--- src/rtl/wb_regfile.sv ---
// RV32I writeback register file: 32 x XLEN array, two combinational read ports, load-use scoreboard.
// Define WB_REGFILE_BYPASS_EN for same-cycle write-through bypass and early stall release.
module wb_regfile #(
   parameter int XLEN = 32,
   parameter int NREG = 32
) (
   input  logic            clk,
   input  logic            rst,
   input  logic            RegWEn,
   input  logic [4:0]      addrD,
   input  logic [XLEN-1:0] dataD,
   input  logic [4:0]      addrA,
   input  logic [4:0]      addrB,
   input  logic            useA,
   input  logic            useB,
   output logic [XLEN-1:0] dataA,
   output logic [XLEN-1:0] dataB,
   input  logic            ld_issue,
   input  logic [4:0]      ld_rd,
   output logic            stall,
   output logic [5:0]      busy_cnt
);

   logic [XLEN-1:0] regs [NREG];
   logic [NREG-1:0] busy;
   logic [NREG-1:0] busy_nxt;
   logic [5:0]      cnt_nxt;
   logic            wr;
   logic            byp_a;
   logic            byp_b;

   assign wr = RegWEn && (addrD != 5'd0);

   // Clear first, then set, so a new load to the same register wins over the old one's writeback.
   always_comb begin
      busy_nxt = busy;
      if (wr)
         busy_nxt[addrD] = 1'b0;
      if (ld_issue && (ld_rd != 5'd0))
         busy_nxt[ld_rd] = 1'b1;
      cnt_nxt = '0;
      for (int i = 0; i < NREG; i++)
         cnt_nxt = cnt_nxt + 6'(busy_nxt[i]);
   end

   always_ff @(posedge clk) begin
      if (rst) begin
         for (int i = 0; i < NREG; i++)
            regs[i] <= '0;
         busy     <= '0;
         busy_cnt <= '0;
      end else begin
         if (wr)
            regs[addrD] <= dataD;
         busy     <= busy_nxt;
         busy_cnt <= cnt_nxt;
      end
   end

`ifdef WB_REGFILE_BYPASS_EN
   assign byp_a = wr && (addrA == addrD);
   assign byp_b = wr && (addrB == addrD);
`else
   assign byp_a = 1'b0;
   assign byp_b = 1'b0;
`endif

   always_comb begin
      dataA = '0;
      dataB = '0;
      if (addrA != 5'd0)
         dataA = byp_a ? dataD : regs[addrA];
      if (addrB != 5'd0)
         dataB = byp_b ? dataD : regs[addrB];
   end

   // A bypassed port already sees the load result, so its hazard term is dropped.
   assign stall = (useA && (addrA != 5'd0) && busy[addrA] && !byp_a) ||
                  (useB && (addrB != 5'd0) && busy[addrB] && !byp_b);

endmodule
--- config.mk ---
export PLATFORM = asap7
export DESIGN_NAME = wb_regfile
export DESIGN_NICKNAME = d
export VERILOG_FILES = /design/src/rtl/wb_regfile.sv
export SDC_FILE = /design/constraint.sdc
export NUM_CORES = 2
export LEC_CHECK = 0
export ABC_AREA = 1
export BUFFER_PORTS_ARGS = -buffer_cell BUFx2_ASAP7_75t_R
export CORE_MARGIN = 1
export CORE_UTILIZATION = 50
export CORNER = BC
export CTS_BUF_LIST = BUFx4_ASAP7_75t_R
export DETAILED_ROUTE_END_ITERATION = 10
export GPL_ROUTABILITY_DRIVEN = 1
export GPL_TIMING_DRIVEN = 0
export PLACE_DENSITY_LB_ADDON = 0.05
export SLEW_MARGIN = 40
export SYNTH_ARGS = -nofsm -noshare
export SYNTH_HDL_FRONTEND = slang
export SYNTH_SLANG_ARGS = --single-unit
--- constraint.sdc ---
# times in ps, capacitances in fF
create_clock -name clk -period 738 [get_ports clk]
set_input_delay 36.9 -clock clk [delete_from_list [all_inputs] [get_ports clk]]
set_output_delay 36.9 -clock clk [all_outputs]
set_load 5 [all_outputs]
==> run metrics <==
Netlist cell types 41; postcts setup bufs 0; cells after synthesis 6672; DRT iter0 DRCs around 2700; hold path depth 4; cell row count 150; Worst Path Arrival 636 ps; Lkg Pwr 0.510 uW; pin count of the biggest net entering global routing 17; ys async rst share 0; worst r2r dst busy_cnt[3]$_SDFF_PP0_; DP HPWL 32500 um; register area 300 um^2; sequential cell area fraction in the yosys report 0.364; Max Clk Rate 1830 MHz; Compound-Gate Fraction of Synth Area 0.414; Yosys warnings 1; fraction of the mapped netlist area in simple logic gates 0.0909; Critical Path Source Type primary input; final setup fails 0; xor/xnor cell area share of the yosys netlist 0.000584; num ports approximately 130; Power Density 5420 nW/um^2; first-pass GRT wire length 55700 um; ANT cells 0; global placer's final weighted congestion 0.768; Fill cells 9331; maximum capacitance violations 0; RR Startpoint busy[9]$_SDFF_PP0_; Core Area 1640 um^2; main flop type after synthesis DFFHQNx1; syn avg cell area 0.123 um^2; VDD IR max ~2.2 mV; vias in the first global route 63100; TNS Setup 0 ps; die footprint 1810 um^2; Slew HR 0.648; worst-skew pair later-pin latency 105 ps; Residual DRC 0; Die Wd 42.6 um; GRT Total Usage 0.286; final core area utilization 0.540; Starting Density 0.501; post-route ant nets 0; adder-cell share of the synthesized area 0.00611; vias per cell 10.6; area of the multi-input gates 422 um^2; CP required 829 ps; flops & latches, synth 1029; CTS Buf Count between 150 and 200; clock slew at reported path FFs 14 ps; Setup Crit Path Kind primary input to flip-flop; Setup crit end kind flip-flop; Crit Path Max Fanout 7; WL final 45200 um; Vias 81487; minimum clock period around 550 ps; share of layout cells above drive strength 1 0.278; Clk Tree Root Cell BUFx4; area of the mapped netlist 824 um^2; hold slack final 6.02 ps; Hold Vio Cnt, Final 0; Final Max Slew Viols 0; skew final 3.14 ps; Worst-Margin Slew 113 ps; GR Overflow Total 0; commonest non-fill, non-tap cell in the layout INVx1; most frequent cells in the layout 1102 x INVx1, 1029 x DFFHQNx1, 934 x BUFx2; # clock sinks a little over 1000; R2R depth 16; # port buffers 118; clock tree buffer depth 3; R2R Setup Slk 199 ps; synthesis-to-finish area growth 7.62%; hold path endpoint regs[21][9]$_SDFFCE_PN0P_; H-tree depth 4; status completed; TritonCTS clock tree done; Die Y-Extent 42.6 um; HP Start dataD[9]; worst min path class primary input to flip-flop; Post-Syn Nets 6754; DRT Pass-1 Iters 5; nets@finish ~7200; RSZ-0062 raised after global routing false; largest family of logic cells by synthesized area compound AO/OA/AOI/OAI gates; WL/cell 5.91 um; Final period util 0.739
==> logic make-up (layout without fill, tap and decap cells) <==
group / Yosys count / after routing
AOI/OAI and AO/OA: 2963 / 2963
xor gates and xnor gates: 3 / 3
adders and majority gates: 25 / 25
buffers and inverters: 1819 / 2427
DFF: 1029 / 1029
and+or+nand+nor: 833 / 833
==> critical path: stages <==
cell and delay (ps):
BUFx2 11, BUFx2 17, INVx1 18, AND4x1 44, NAND2x1 26, AOI22x1 24, FAx1 54, FAx1 43
FAx1 64, FAx1 60, INVx1 15, FAx1 32, INVx1 14, FAx1 55, INVx1 19, FAx1 25
FAx1 28, INVx1 16, AO21x1 20, AOI21x1 10
==> registers in the layout (all words and copies together) (netlist names) <==
name	count
regs	992
busy	31
busy_cnt	6
==> Yosys cell counts (all sizes together), types with 51 or more instances <==
master  instances  area share
INV          1110       0.059
DFFHQN       1029        0.36
AO22          873        0.14
AO21          776       0.082
BUF           709       0.065
NAND2         525       0.056
OA21          471       0.058
AO221         371       0.066
AO32          197       0.028
NOR2          175       0.019
OA211         141       0.020
OAI21          61      0.0086
AND2           57      0.0061
AND3           51      0.0054
==> per-layer routing <==
layer	GRT usage	share of wire	vias to the layer above	wire (um)
M4	0.235	0.22	2707	10000
M2	0.507	0.25	42826	11400
M7	0.0155	0.0063	-	284
M6	0.0291	0.017	63	754
M1	-	-	24480	-
M5	0.164	0.097	403	4380
M3	0.497	0.41	11008	18300
==> final cells by class <==
cell class	instances	area share
buffer	709	0.0600
clock inverter	41	0.00273
clock buffer	275	0.0317
multi-input combinational	3824	0.476
inverter	1110	0.0550
timing repair buffer	292	0.0240
sequential	1029	0.339
tap	376	0.0124
==> report_power, final <==
group | internal [uW] | switching [uW] | leakage [uW]
clock | 893 | 872 | 0.0223
combinational | 301 | 598 | 0.318
sequential | 2130 | 11.7 | 0.170
==> through the flow <==
stage / worst slack [ps] / cells / power (uW) / area, um^2
finish: 193 / 7656 / 4810 / 886
detailed placement: 107 / 7166 / 3040 / 843
global route: 179 / 7656 / 4820 / 886
CTS: 201 / 7655 / 4710 / 886
global placement: 110 / 7166 / 3040 / 843
floorplan: 190 / 6672 / 2750 / 824
==> timing repair <==
item / 4_1_cts / 5_1_grt
gates resized for setup: 0 / 0
hold endpoints to repair: 1018 / 1
hold buffers: 173 / 1
==> worst max-delay path by stage <==
stage,startpoint,to,slack (ps)
floorplan,RegWEn,busy_cnt[4]$_SDFF_PP0_,190
global placement,addrD[1],busy_cnt[3]$_SDFF_PP0_,110
detailed placement,addrD[1],busy_cnt[3]$_SDFF_PP0_,107
CTS,busy[9]$_SDFF_PP0_,busy_cnt[3]$_SDFF_PP0_,201
global route,busy[9]$_SDFF_PP0_,busy_cnt[3]$_SDFF_PP0_,179
finish,addrD[2],busy_cnt[3]$_SDFF_PP0_,193
No activity file was read; power rests on OpenSTA's default activity.
